==> config.mk <==
export PLATFORM = asap7
export DESIGN_NAME = mac_pipe_acc
export DESIGN_NICKNAME = d
export VERILOG_FILES = /design/src/rtl/mac_pipe_acc.sv
export SDC_FILE = /design/constraint.sdc
export NUM_CORES = 1
export LEC_CHECK = 0
export BUFFER_PORTS_ARGS = -buffer_cell BUFx2_ASAP7_75t_R
export CAP_MARGIN = 20
export CORE_MARGIN = 1.2
export CORE_UTILIZATION = 60
export CORNER = TC
export DETAILED_ROUTE_END_ITERATION = 12
export HOLD_SLACK_MARGIN = 5.0
export PLACE_DENSITY_LB_ADDON = 0.3
export SLEW_MARGIN = 20
export SYNTH_ARGS = -nofsm -noshare
export SYNTH_HDL_FRONTEND = slang
export SYNTH_SLANG_ARGS = --single-unit
==> constraint.sdc <==
# times in ps, capacitances in fF
create_clock -name clk -period 2840 [get_ports clk]
set_input_delay 852 -clock clk [delete_from_list [all_inputs] [get_ports clk]]
set_output_delay 852 -clock clk [all_outputs]
set_load 1 [all_outputs]
==> src/rtl/mac_pipe_acc.sv <==
// Purpose : 2-stage pipelined unsigned multiplier with per-sample MADD (A*B+C) or frame-accumulate mode.
// Latency : a sample taken on edge k has its result registered on edge k+1 (visible the cycle after).
// Backpressure: none. Accepts one sample per cycle and emits every result as a one-cycle out_valid pulse.
//
// Ports:
//   clk, rst_n         clock (rising edge), asynchronous active-low reset
//   in_valid, mode     sample qualifier; 0 = MADD, 1 = ACC (C ignored)
//   A, B, C            unsigned operands, WIDTH_IN bits
//   DATA_OUT, ovf      result and overflow flag, qualified by out_valid
//   out_valid          one-cycle pulse per result
//   busy, acc_cnt      frame partially filled / products collected in the open frame
module mac_pipe_acc #(
   parameter int unsigned WIDTH_IN  = 8,
   parameter int unsigned WIDTH_OUT = 20,
   parameter int unsigned ACC_LEN   = 4,
   parameter int unsigned SATURATE  = 1
) (
   input  logic                             clk,
   input  logic                             rst_n,
   input  logic                             in_valid,
   input  logic                             mode,
   input  logic [WIDTH_IN-1:0]              A,
   input  logic [WIDTH_IN-1:0]              B,
   input  logic [WIDTH_IN-1:0]              C,
   output logic [WIDTH_OUT-1:0]             DATA_OUT,
   output logic                             out_valid,
   output logic                             ovf,
   output logic                             busy,
   output logic [$clog2(ACC_LEN+1)-1:0]     acc_cnt
);

   localparam int unsigned PW = 2 * WIDTH_IN;      // product width
   localparam int unsigned SW = WIDTH_OUT + 1;     // sum width incl. carry
   localparam int unsigned CW = $clog2(ACC_LEN + 1);

   if (WIDTH_OUT < 2 * WIDTH_IN + 1) begin : g_width_chk
      $error("mac_pipe_acc: WIDTH_OUT must be >= 2*WIDTH_IN+1");
   end
   if (ACC_LEN < 1) begin : g_len_chk
      $error("mac_pipe_acc: ACC_LEN must be >= 1");
   end

   // Stage-1 registers
   logic [PW-1:0]       p1;
   logic [WIDTH_IN-1:0] c1;
   logic                m1;
   logic                v1;

   // Accumulator state
   logic [WIDTH_OUT-1:0] acc;
   logic                 ovf_s;

   // Stage-2 combinational results
   logic [SW-1:0]        madd_sum;
   logic [SW-1:0]        acc_sum;
   logic [WIDTH_OUT-1:0] madd_res;
   logic [WIDTH_OUT-1:0] acc_w;
   logic                 ovf_s_nxt;
   logic                 frame_done;

   always_comb begin
      madd_sum  = SW'(p1) + SW'(c1);
      acc_sum   = {1'b0, acc} + SW'(p1);
      madd_res  = madd_sum[WIDTH_OUT-1:0];
      acc_w     = acc_sum[WIDTH_OUT-1:0];
      // A saturated accumulator is all-ones, so any further nonzero product
      // carries again and re-clamps: the frame stays pinned at all-ones.
      if (SATURATE != 0) begin
         if (madd_sum[WIDTH_OUT]) madd_res = '1;
         if (acc_sum[WIDTH_OUT])  acc_w    = '1;
      end
      ovf_s_nxt  = ovf_s | acc_sum[WIDTH_OUT];
      frame_done = (acc_cnt == CW'(ACC_LEN - 1));
   end

   // Stage 1: register product and side-band
   always_ff @(posedge clk or negedge rst_n) begin
      if (!rst_n) begin
         p1 <= '0;
         c1 <= '0;
         m1 <= 1'b0;
         v1 <= 1'b0;
      end else begin
         v1 <= in_valid;
         if (in_valid) begin
            p1 <= PW'(A) * PW'(B);
            c1 <= C;
            m1 <= mode;
         end
      end
   end

   // Stage 2: output register and accumulator. MADD samples leave the open
   // frame untouched so they may be interleaved with ACC samples.
   always_ff @(posedge clk or negedge rst_n) begin
      if (!rst_n) begin
         DATA_OUT  <= '0;
         out_valid <= 1'b0;
         ovf       <= 1'b0;
         busy      <= 1'b0;
         acc_cnt   <= '0;
         acc       <= '0;
         ovf_s     <= 1'b0;
      end else if (v1) begin
         if (!m1) begin
            DATA_OUT  <= madd_res;
            ovf       <= madd_sum[WIDTH_OUT];
            out_valid <= 1'b1;
         end else if (frame_done) begin
            DATA_OUT  <= acc_w;
            ovf       <= ovf_s_nxt;
            out_valid <= 1'b1;
            acc       <= '0;
            acc_cnt   <= '0;
            ovf_s     <= 1'b0;
            busy      <= 1'b0;
         end else begin
            acc       <= acc_w;
            acc_cnt   <= acc_cnt + CW'(1);
            ovf_s     <= ovf_s_nxt;
            out_valid <= 1'b0;
            busy      <= 1'b1;
         end
      end else begin
         out_valid <= 1'b0;
      end
   end

endmodule

==> flow_summary.json, run 1 <==
{
  "syn_avg_cell_area_sq_um": 0.1323,
  "synth-seq-area-share": 0.2800,
  "ant_nets": 0,
  "grt_max_degree": 74,
  "cp_common_cell": "FAx1",
  "grt_setup_unrepaired": "false",
  "die_y_um": 15.23,
  "die_area_sq_um": 232.0,
  "whs_ps": 55.45,
  "gp_congestion": 0.5626,
  "cts_tree": "built",
  "setup_tns_ps": 0,
  "max_slew.worst_pin.slew_ps": 239.2,
  "swShare": 0.3991,
  "gr-total-overflow": 0,
  "synth_area_leaders": "DFFASRHQNx1 (28%), XNOR2x2 (9.6%), FAx1 (8.3%), AND2x2 (6.6%), INVx1 (4.6%)",
  "p_clk_frac": 0.093,
  "synth_comb_area_leader": "compound AO/OA/AOI/OAI gates",
  "finalHoldViolCount": 0,
  "yosys_most_used_dff": "DFFASRHQNx1",
  "pwr-share-seq": 0.248,
  "grt_use_total": 0.09037,
  "cts_made_buffers": 9,
  "yosys.area_share.xor_xnor": 0.1347,
  "cts_resized": 0,
  "min_from": "DATA_OUT[0]$_DFFE_PN0P_",
  "crit_start": "A[2]",
  "post_dp_cell_area_sq_um": 104.8,
  "cp_cell_sequence": "BUFx2 > AND2x2 > FAx1 > INVx1 > FAx1 > XOR2x2 > FAx1 > FAx1 > FAx1 > MAJx2 > OA221x2 > OA22x2 > OA21x2 > OA21x2 > OA22x2 > MAJx2 > OA211x2 > AOI21x1",
  "switchingPower_uw": 93.30,
  "internal-power_uw": 140.4,
  "setup_viol": 0,
  "drive_gt1_frac": 0.4078,
  "cp_top_family": "adder cells",
  "clkLatencyLatePin_ps": 64,
  "ios": 54,
  "setup.worst_path.class": "in -> reg",
  "slew_violations": 0,
  "yosysWarnings": 1,
  "p_comb_frac": 0.659,
  "io_buffers": 53,
  "vias_per_cell": 6.907,
  "power_density_nw_per_um2": 2191,
  "cts_sinks": 73,
  "cap_violations": 0,
  "fin_skew_ps": 4.929,
  "drt_iter0_drc": 187,
  "syn2layout_area_growth_pct": 7.937,
  "post-dp-hpwl_um": 1301,
  "vdd_drop_max_mv": 0.6932,
  "ys_ff_latch": 73,
  "yosys.area_share.simple": 0.1741,
  "synthAdderAreaFrac": 0.1278,
  "critPathBufInv": 2,
  "drc": 0,
  "cts_hold_buffers": 0,
  "synth_compound_area_frac": 0.1984,
  "nFillCells": 846,
  "stdcell_area_sq_um": 106.7,
  "syn-instance-count": 747,
  "vias": 6444,
  "clkTransAtPathRegs_ps": 24,
  "htree_levels": 3,
  "wl_um": 1654,
  "start_util": 0.6244,
  "status": "finished clean",
  "design.core.area_sq_um": 158.3,
  "worstHoldPathType": "reg -> reg",
  "num_antenna_cells": 0,
  "mostFrequentLayoutCell": "INVx1",
  "postCtsSetupRepairBufs": 0,
  "grt_pass1_vias": 6118,
  "die_w_um": 15.23,
  "cp_max_fo": 13,
  "yosys.area.top_type": "DFFASRHQNx1",
  "synth_top_area_frac": 0.2800,
  "synthesis.area_sq_um": 98.82,
  "leakage_nw": 70.62,
  "reg2reg_from": "p1[0]$_DFFE_PN0P_",
  "rows": 46,
  "min_period_over_period": 0.5219,
  "cts_buffer_depth": 2,
  "crit_path_start_kind": "input pin",
  "arrival_ps": 1522,
  "timing.fmax_mhz": 674.7,
  "relSlewSlack": 0.2526,
  "yosysUniqueCellTypes": 37,
  "wl_per_cell_um": 1.773,
  "slowest_delay_ps": 90,
  "async_flop_share": 1.000,
  "crit_required_ps": 2879,
  "cpMaxStageDelayCell": "FAx1",
  "critPathCaptureType": "flip-flop",
  "final_cell_mix": "INVx1 (103), AND2x2 (75), DFFASRHQNx1 (73), TIEHIx1 (73), XNOR2x2 (59)",
  "min_period_ps": 1482,
  "drt_pass1_iterations": 4,
  "cts_root_buffer": "BUFx4",
  "grt_pass1_wl_um": 2806,
  "layout.nets": 904
}
==> layout make-up <==
class	instances	area, sq um	area share
Inverter	103	4.505	0.04224
Sequential cell	73	27.67	0.2594
Clock buffer	13	1.575	0.01476
Multi-Input combinational cell	521	62.75	0.5883
Tap cell	92	2.683	0.02515
Clock inverter	3	0.2479	0.002324
Timing Repair Buffer	55	4.039	0.03786
Tie cell	73	3.193	0.02993
==> state kept, by name (all words and copies together) (netlist names) <==
signal	flops
ovf	1
acc	20
p1	16
DATA_OUT	20
m1	1
c1	8
ovf_s	1
acc_cnt	3
out_valid	1
busy	1
v1	1
==> worst paths after layout <==
kind	to	slack [ps]	cells past startpoint
min reg2reg	DATA_OUT[0]$_DFFE_PN0P_	55	1
max in group asynchronous	c1[1]$_DFFE_PN0P_	1951	2
max	p1[15]$_DFFE_PN0P_	1358	18
min	DATA_OUT[0]$_DFFE_PN0P_	55	1
min in group asynchronous	DATA_OUT[15]$_DFFE_PN0P_	837	2
max reg2reg	DATA_OUT[15]$_DFFE_PN0P_	2250	16
==> synth_stat cells, types with 2 or more instances <==
| cell | n |
|---|---|
| INVx1 | 103 |
| OA211x2 | 9 |
| AND2x2 | 75 |
| DFFASRHQNx1 | 73 |
| AND4x1 | 2 |
| BUFx2 | 44 |
| AO221x1 | 5 |
| OAI22x1 | 15 |
| OR4x1 | 3 |
| NOR2x1 | 27 |
| NAND2x1 | 32 |
| OA22x2 | 4 |
| OA222x2 | 2 |
| FAx1 | 40 |
| MAJx2 | 34 |
| AO22x1 | 6 |
| BUFx6f | 3 |
| OR3x1 | 21 |
| AOI211x1 | 3 |
| OAI21x1 | 11 |
| AOI22x1 | 6 |
| OR2x2 | 19 |
| XOR2x2 | 24 |
| AOI21x1 | 16 |
| AND3x1 | 15 |
| AO21x1 | 42 |
| AO32x1 | 3 |
| OA21x2 | 42 |
| OA221x2 | 2 |
| XNOR2x2 | 59 |
==> power groups by stage <==
stage               clock network, mW  registers [mW]  logic (mW)
finish                         0.0217          0.0580       0.154
global route                   0.0226          0.0591       0.161
CTS                            0.0217          0.0580       0.154
detailed placement                  0          0.0587       0.154
global placement                    0          0.0583       0.152
floorplan                           0          0.0507       0.150
==> routing by layer <==
metal,wire length (um),global-route usage,vias to the layer above
M5,30,0.02229,0
M3,896,0.1986,306
M2,590,0.2013,3671
M7,0,0,-
M1,-,-,2441
M4,136,0.01454,26
M6,0,0,0
==> cells by family after synthesis <==
group,after synthesis
fa+ha+maj,74
simple gates,195
compound gates,169
other cells,1
buf+inv,152
flops,73
xor+xnor,83
==> worst reg2reg max path, stage delays in order (launching register included) <==
cell and delay, ps:
DFFASRHQNx1 86, OR2x2 39, MAJx2 29, MAJx2 31
MAJx2 30, MAJx2 31, MAJx2 30, MAJx2 28
INVx1 12, FAx1 29, OR3x1 46, OR3x1 43
OR3x1 41, OR2x2 30, XNOR2x2 26, OA21x2 25
AOI22x1 14
==> through the flow <==
stage | setup slack (ps) | total power [mW] | instances | util
6_report | 1358 | 0.2337 | 933 | 0.6739
5_1_grt | 1337 | 0.2431 | 933 | 0.6739
4_1_cts | 1359 | 0.2340 | 933 | 0.6739
3_5_place_dp | 1294 | 0.2130 | 917 | 0.6624
3_3_place_gp | 1311 | 0.2103 | 917 | 0.6624
2_1_floorplan | 1339 | 0.2006 | 819 | -
Power figures use the tool's default switching activity.
==> inputs of run 2 (changes only) <==
- CORE_UTILIZATION: 60 -> 56
- clock period: 2840 -> 1250 ps (I/O delays scaled with it)
==> flow_summary.json, run 2 (same netlist as run 1, synthesis figures left out) <==
{
  "die_w_um": 15.68,
  "grt_setup_unrepaired": "false",
  "rows": 48,
  "p_comb_frac": 0.663,
  "cts_sinks": 73,
  "vias": 6411,
  "arrival_ps": 1047,
  "pwr-share-seq": 0.248,
  "timing.fmax_mhz": 995.4,
  "die_y_um": 15.68,
  "status": "finished clean",
  "post_dp_cell_area_sq_um": 105.1,
  "num_antenna_cells": 0,
  "crit_required_ps": 1293,
  "cap_violations": 0,
  "slew_violations": 0,
  "p_clk_frac": 0.089,
  "finalHoldViolCount": 0,
  "cts_tree": "built",
  "internal-power_uw": 313.9,
  "cts_hold_buffers": 0,
  "wl_per_cell_um": 1.785,
  "start_util": 0.5764,
  "leakage_nw": 70.70,
  "mostFrequentLayoutCell": "INVx1",
  "grt_max_degree": 74,
  "finalPower_uw": 529.8,
  "io_buffers": 53,
  "stdcell_area_sq_um": 107.1,
  "vias_per_cell": 6.827,
  "critPathCaptureType": "flip-flop",
  "postCtsSetupRepairBufs": 0,
  "reg_top3": "DATA_OUT: 20 flops, acc: 20 flops, p1: 16 flops",
  "final_cell_mix": "INVx1 (103), AND2x2 (75), DFFASRHQNx1 (73), TIEHIx1 (73), XNOR2x2 (59)",
  "gr-total-overflow": 0,
  "power_density_nw_per_um2": 4948,
  "syn2layout_area_growth_pct": 8.336,
  "grt_use_total": 0.08446,
  "grt_pass1_wl_um": 2816,
  "vdd_drop_max_mv": 1.560,
  "worstHoldPathType": "reg -> reg",
  "drt_iter0_drc": 197,
  "cts_buffer_depth": 2,
  "post-dp-hpwl_um": 1318,
  "wl_um": 1676,
  "swShare": 0.4073,
  "cts_root_buffer": "BUFx4",
  "htree_levels": 3,
  "die_area_sq_um": 246.0,
  "clkTransAtPathRegs_ps": 28,
  "layout.nets": 906,
  "fin_skew_ps": 5.453,
  "ios": 54,
  "cp_max_fo": 13,
  "cts_made_buffers": 9,
  "gp_congestion": 0.5756,
  "drt_pass1_iterations": 4,
  "design.core.area_sq_um": 171.5,
  "cts_resized": 0,
  "crit_path_start_kind": "input pin",
  "relSlewSlack": 0.3132,
  "drive_gt1_frac": 0.4093,
  "grt_pass1_vias": 6203,
  "setup.worst_path.class": "in -> reg",
  "setup_viol": 0,
  "ant_nets": 0,
  "max_slew.worst_pin.slew_ps": 219.8,
  "min_period_over_period": 0.8037,
  "drc": 0,
  "switchingPower_uw": 215.8,
  "clkLatencyLatePin_ps": 65,
  "min_period_ps": 1005,
  "setup_tns_ps": 0
}
[run 2: per-layer routing]
layer  track usage  wire length, um  up-vias
M1               -                -     2446
M2          0.1848              618     3660
M3          0.1872              905      271
M4         0.01645              117       34
M5         0.01879               35        0
M6               0                0        0
M7               0                0        -
[run 2: final cells by class]
| cell class | count | area, sq um |
|---|---|---|
| fillers | 923 | 64.40 |
| multi-input cells | 521 | 62.75 |
| flip-flops and latches | 73 | 27.67 |
| inverters | 103 | 4.505 |
| repair buffers | 57 | 4.214 |
| tie cells | 73 | 3.193 |
| well taps | 96 | 2.799 |
| clock buffers | 10 | 1.123 |
| clock inverters | 6 | 0.8019 |
[run 2: critical path, stage by stage]
cell and delay (ps):
BUFx2 31, AND2x2 34, FAx1 23, INVx1 19, FAx1 68, XOR2x2 49
FAx1 91, FAx1 56, FAx1 39, MAJx2 40, OA221x2 33, OA22x2 33
OA21x2 27, OA21x2 23, OA22x2 29, MAJx2 29, OA211x2 32, AOI21x1 13
[run 2: power groups by stage]
stage	clock network [mW]	logic [mW]	registers, mW
after CTS	0.0475	0.352	0.132
after global routing	0.0497	0.367	0.134
after detailed placement	0	0.351	0.133
after global placement	0	0.345	0.133
after floorplan	0	0.341	0.115
final	0.0471	0.351	0.131
[run 2: per-stage QoR]
step	util	setup slack [ps]	hold WS, ps	instances
after floorplan	-	226.1	54.79	819
after global placement	0.6132	197.3	56.66	923
after detailed placement	0.6132	179.3	57.40	923
after CTS	0.6244	248.5	56.30	939
after global routing	0.6244	223.3	57.32	939
final	0.6244	245.3	55.40	939
[run 2: path summary, 6_finish.rpt]
kind	startpoint	end	slack [ps]	depth (start not counted)
max	A[2]	p1[15]$_DFFE_PN0P_	245	18
min	DATA_OUT[0]$_DFFE_PN0P_	DATA_OUT[0]$_DFFE_PN0P_	55	1
max reg2reg	p1[0]$_DFFE_PN0P_	DATA_OUT[16]$_DFFE_PN0P_	659	16
min reg2reg	DATA_OUT[0]$_DFFE_PN0P_	DATA_OUT[0]$_DFFE_PN0P_	55	1
max in group asynchronous	rst_n	c1[1]$_DFFE_PN0P_	839	2
min in group asynchronous	rst_n	DATA_OUT[14]$_DFFE_PN0P_	360	2
==> inputs of run 3 (changes only) <==
- ABC_AREA: unset -> 1
- clock period: 1250 -> 870 ps (I/O delays scaled with it)
==> flow_summary.json, run 3 <==
{
  "layout.nets": 1012,
  "drt_iter0_drc": 146,
  "cts_root_buffer": "BUFx4",
  "rows": 49,
  "cts_hold_buffers": 0,
  "post-synth-top-count-cell": "INVx1",
  "power_density_nw_per_um2": 6873,
  "syn_avg_cell_area_sq_um": 0.1223,
  "die_area_sq_um": 252.4,
  "ys_ff_latch": 73,
  "vdd_drop_max_mv": 2.346,
  "grt_max_degree": 74,
  "num_antenna_cells": 0,
  "crit_path_start_kind": "input pin",
  "synth.top_cells.by_count": "INVx1 (153), NOR2x1 (95), AND2x2 (76), DFFASRHQNx1 (73), NAND2x1 (70)",
  "m3_length_um": 765,
  "multi_input_area_sq_um": 64.49,
  "yosysWarnings": 1,
  "gr-total-overflow": 0,
  "drive_gt1_frac": 0.2856,
  "crit_start": "A[1]",
  "pre_cts_slack_ps": -5.210,
  "cts_tree": "built",
  "grt_use_total": 0.07848,
  "yosys_most_used_dff": "DFFASRHQNx1",
  "cts_sinks": 73,
  "ant_nets": 0,
  "setup.worst_path.class": "in -> reg",
  "synth-seq-area-share": 0.2716,
  "fin_skew_ps": 5.394,
  "cp_common_cell": "FAx1",
  "setup_viol": 0,
  "vias_per_cell": 6.090,
  "nFillCells": 1007,
  "critPathBufInv": 1,
  "die_w_um": 15.89,
  "fin_ws_ps": 66.19,
  "post-dp-hpwl_um": 1272,
  "cp_max_fo": 8,
  "syn-instance-count": 833,
  "cts_buffer_depth": 2,
  "io_buffers": 53,
  "whs_ps": 58.00,
  "cpMaxStageDelayCell": "FAx1",
  "async_flop_share": 1.000,
  "postCtsSetupRepairBufs": 0,
  "ios": 54,
  "rr_worst_depth": 9,
  "drc": 0,
  "leakage_nw": 73.08,
  "die_y_um": 15.89,
  "htree_levels": 3,
  "yosys.area.top_type": "DFFASRHQNx1",
  "final_cell_mix": "INVx1 (153), NOR2x1 (95), AND2x2 (76), DFFASRHQNx1 (73), TIEHIx1 (73)",
  "vias": 6376,
  "max_slew.worst_pin.slew_ps": 228.9,
  "synth_area_leaders": "DFFASRHQNx1 (27%), XOR2x2 (9.4%), NOR2x1 (8.2%), FAx1 (8.0%), INVx1 (6.6%)",
  "grt_setup_unrepaired": "false",
  "min_from": "ovf$_DFFE_PN0P_",
  "clkLatencyLatePin_ps": 64,
  "drt_pass1_iterations": 2,
  "cts_resized": 0,
  "cp_cell_sequence": "BUFx2 > NAND2x1 > NOR2x1 > FAx1 > XNOR2x2 > FAx1 > FAx1 > FAx1 > FAx1 > NOR2x1 > OR3x1 > AND2x2 > NAND2x1 > AOI21x1 > AOI21x1 > XOR2x2 > AO21x1",
  "start_util": 0.5750,
  "grt_pass1_wl_um": 2645,
  "slowest_delay_ps": 97,
  "relSlewSlack": 0.2848,
  "clkTransAtPathRegs_ps": 24,
  "crit_required_ps": 913,
  "design.core.area_sq_um": 177.2,
  "grt_pass1_vias": 6062,
  "mostFrequentLayoutCell": "INVx1",
  "worstHoldPathType": "reg -> reg",
  "final_core_util": 0.6280,
  "cap_violations": 0,
  "ff_latch_area_sq_um": 27.67,
  "wl_m2_um": 603,
  "synth_top_area_frac": 0.2716,
  "min_period_ps": 803.8,
  "crit_cells": 17,
  "reg_top3": "DATA_OUT: 20 flops, acc: 20 flops, p1: 16 flops",
  "syn2layout_area_growth_pct": 9.232,
  "yosysUniqueCellTypes": 35,
  "arrival_ps": 847,
  "gp_congestion": 0.5464,
  "cts_made_buffers": 9,
  "wl_um": 1532,
  "min_path_cells": 1,
  "cp_top_family": "adder cells",
  "wl_per_cell_um": 1.463,
  "min_period_over_period": 0.9239,
  "timing.fmax_mhz": 1244,
  "critPathCaptureType": "flip-flop",
  "reg2reg_from": "m1$_DFFE_PN0P_",
  "slew_violations": 0,
  "finalHoldViolCount": 0,
  "status": "finished clean",
  "synthesis.area_sq_um": 101.9,
  "setup_tns_ps": 0,
  "wl_m4_um": 126
}
## run 3: cell types whose count changed after synthesis, moves of 11 or more
cell / before / now
AND3x1: 15 / 4
AO21x1: 42 / 58
AOI21x1: 16 / 29
BUFx2: 44 / 25
INVx1: 103 / 153
MAJx2: 34 / 1
NAND2x1: 32 / 70
NOR2x1: 27 / 95
OA21x2: 42 / 27
OAI21x1: 11 / 56
OR2x2: 19 / 5
XNOR2x2: 59 / 15
XOR2x2: 24 / 60
## run 3: layout make-up
| cell class | count | area share |
|---|---|---|
| Sequential cell | 73 | 0.2487 |
| Multi-Input combinational cell | 573 | 0.5795 |
| Clock inverter | 4 | 0.002752 |
| Clock buffer | 12 | 0.01232 |
| Inverter | 155 | 0.06132 |
| Tap cell | 98 | 0.02568 |
| Timing Repair Buffer | 59 | 0.04101 |
| Tie cell | 73 | 0.02869 |
## run 3: path summary, 6_finish.rpt
kind	end	slack [ps]
max	p1[13]$_DFFE_PN0P_	66
min reg2reg	ovf$_DFFE_PN0P_	58
min	ovf$_DFFE_PN0P_	58
min in group asynchronous	DATA_OUT[18]$_DFFE_PN0P_	245
max reg2reg	DATA_OUT[15]$_DFFE_PN0P_	372
max in group asynchronous	c1[1]$_DFFE_PN0P_	571
## run 3: cells by family after synthesis
kind of cell,Yosys count,share of synthesized area
compound gates,185,0.1938
simple gates,272,0.2397
xor+xnor,75,0.1181
fa+ha+maj,41,0.08144
flops,73,0.2716
other cells,1,0.0004294
buf+inv,186,0.09489
## run 3: power breakdown
group | switching [mW] | total, mW | internal [mW]
registers | 0.0370 | 0.174 | 0.137
logic | 0.275 | 0.526 | 0.251
clock network | 0.0347 | 0.0650 | 0.0302
total | 0.346 | 0.765 | 0.418
## run 3: routing by layer
layer | vias up | share of wire | track usage
M1 | 2607 | - | -
M2 | 3500 | 0.39 | 0.1823
M3 | 239 | 0.50 | 0.1623
M4 | 30 | 0.082 | 0.01751
M5 | 0 | 0.024 | 0.01906
M6 | 0 | 0 | 0
M7 | - | 0 | 0
## run 3: worst reg2reg max path, delay by kind of cell, from the launching register on
family / cells / stage delay (ps)
AO/OA/AOI/OAI: 4 / 102
buffers and inverters: 4 / 249
AND/OR/NAND/NOR: 1 / 16
flip-flops: 1 / 113
## run 3: stage by stage
| step | area [sq um] | power, mW | instances |
|---|---|---|---|
| 4_1_cts | 111.0 | 0.7686 | 1045 |
| 3_5_place_dp | 109.3 | 0.7043 | 1029 |
| 3_3_place_gp | 109.2 | 0.6965 | 1028 |
| 5_1_grt | 111.3 | 0.8006 | 1047 |
| 2_1_floorplan | 105.0 | 0.6515 | 905 |
| 6_report | 111.3 | 0.7648 | 1047 |
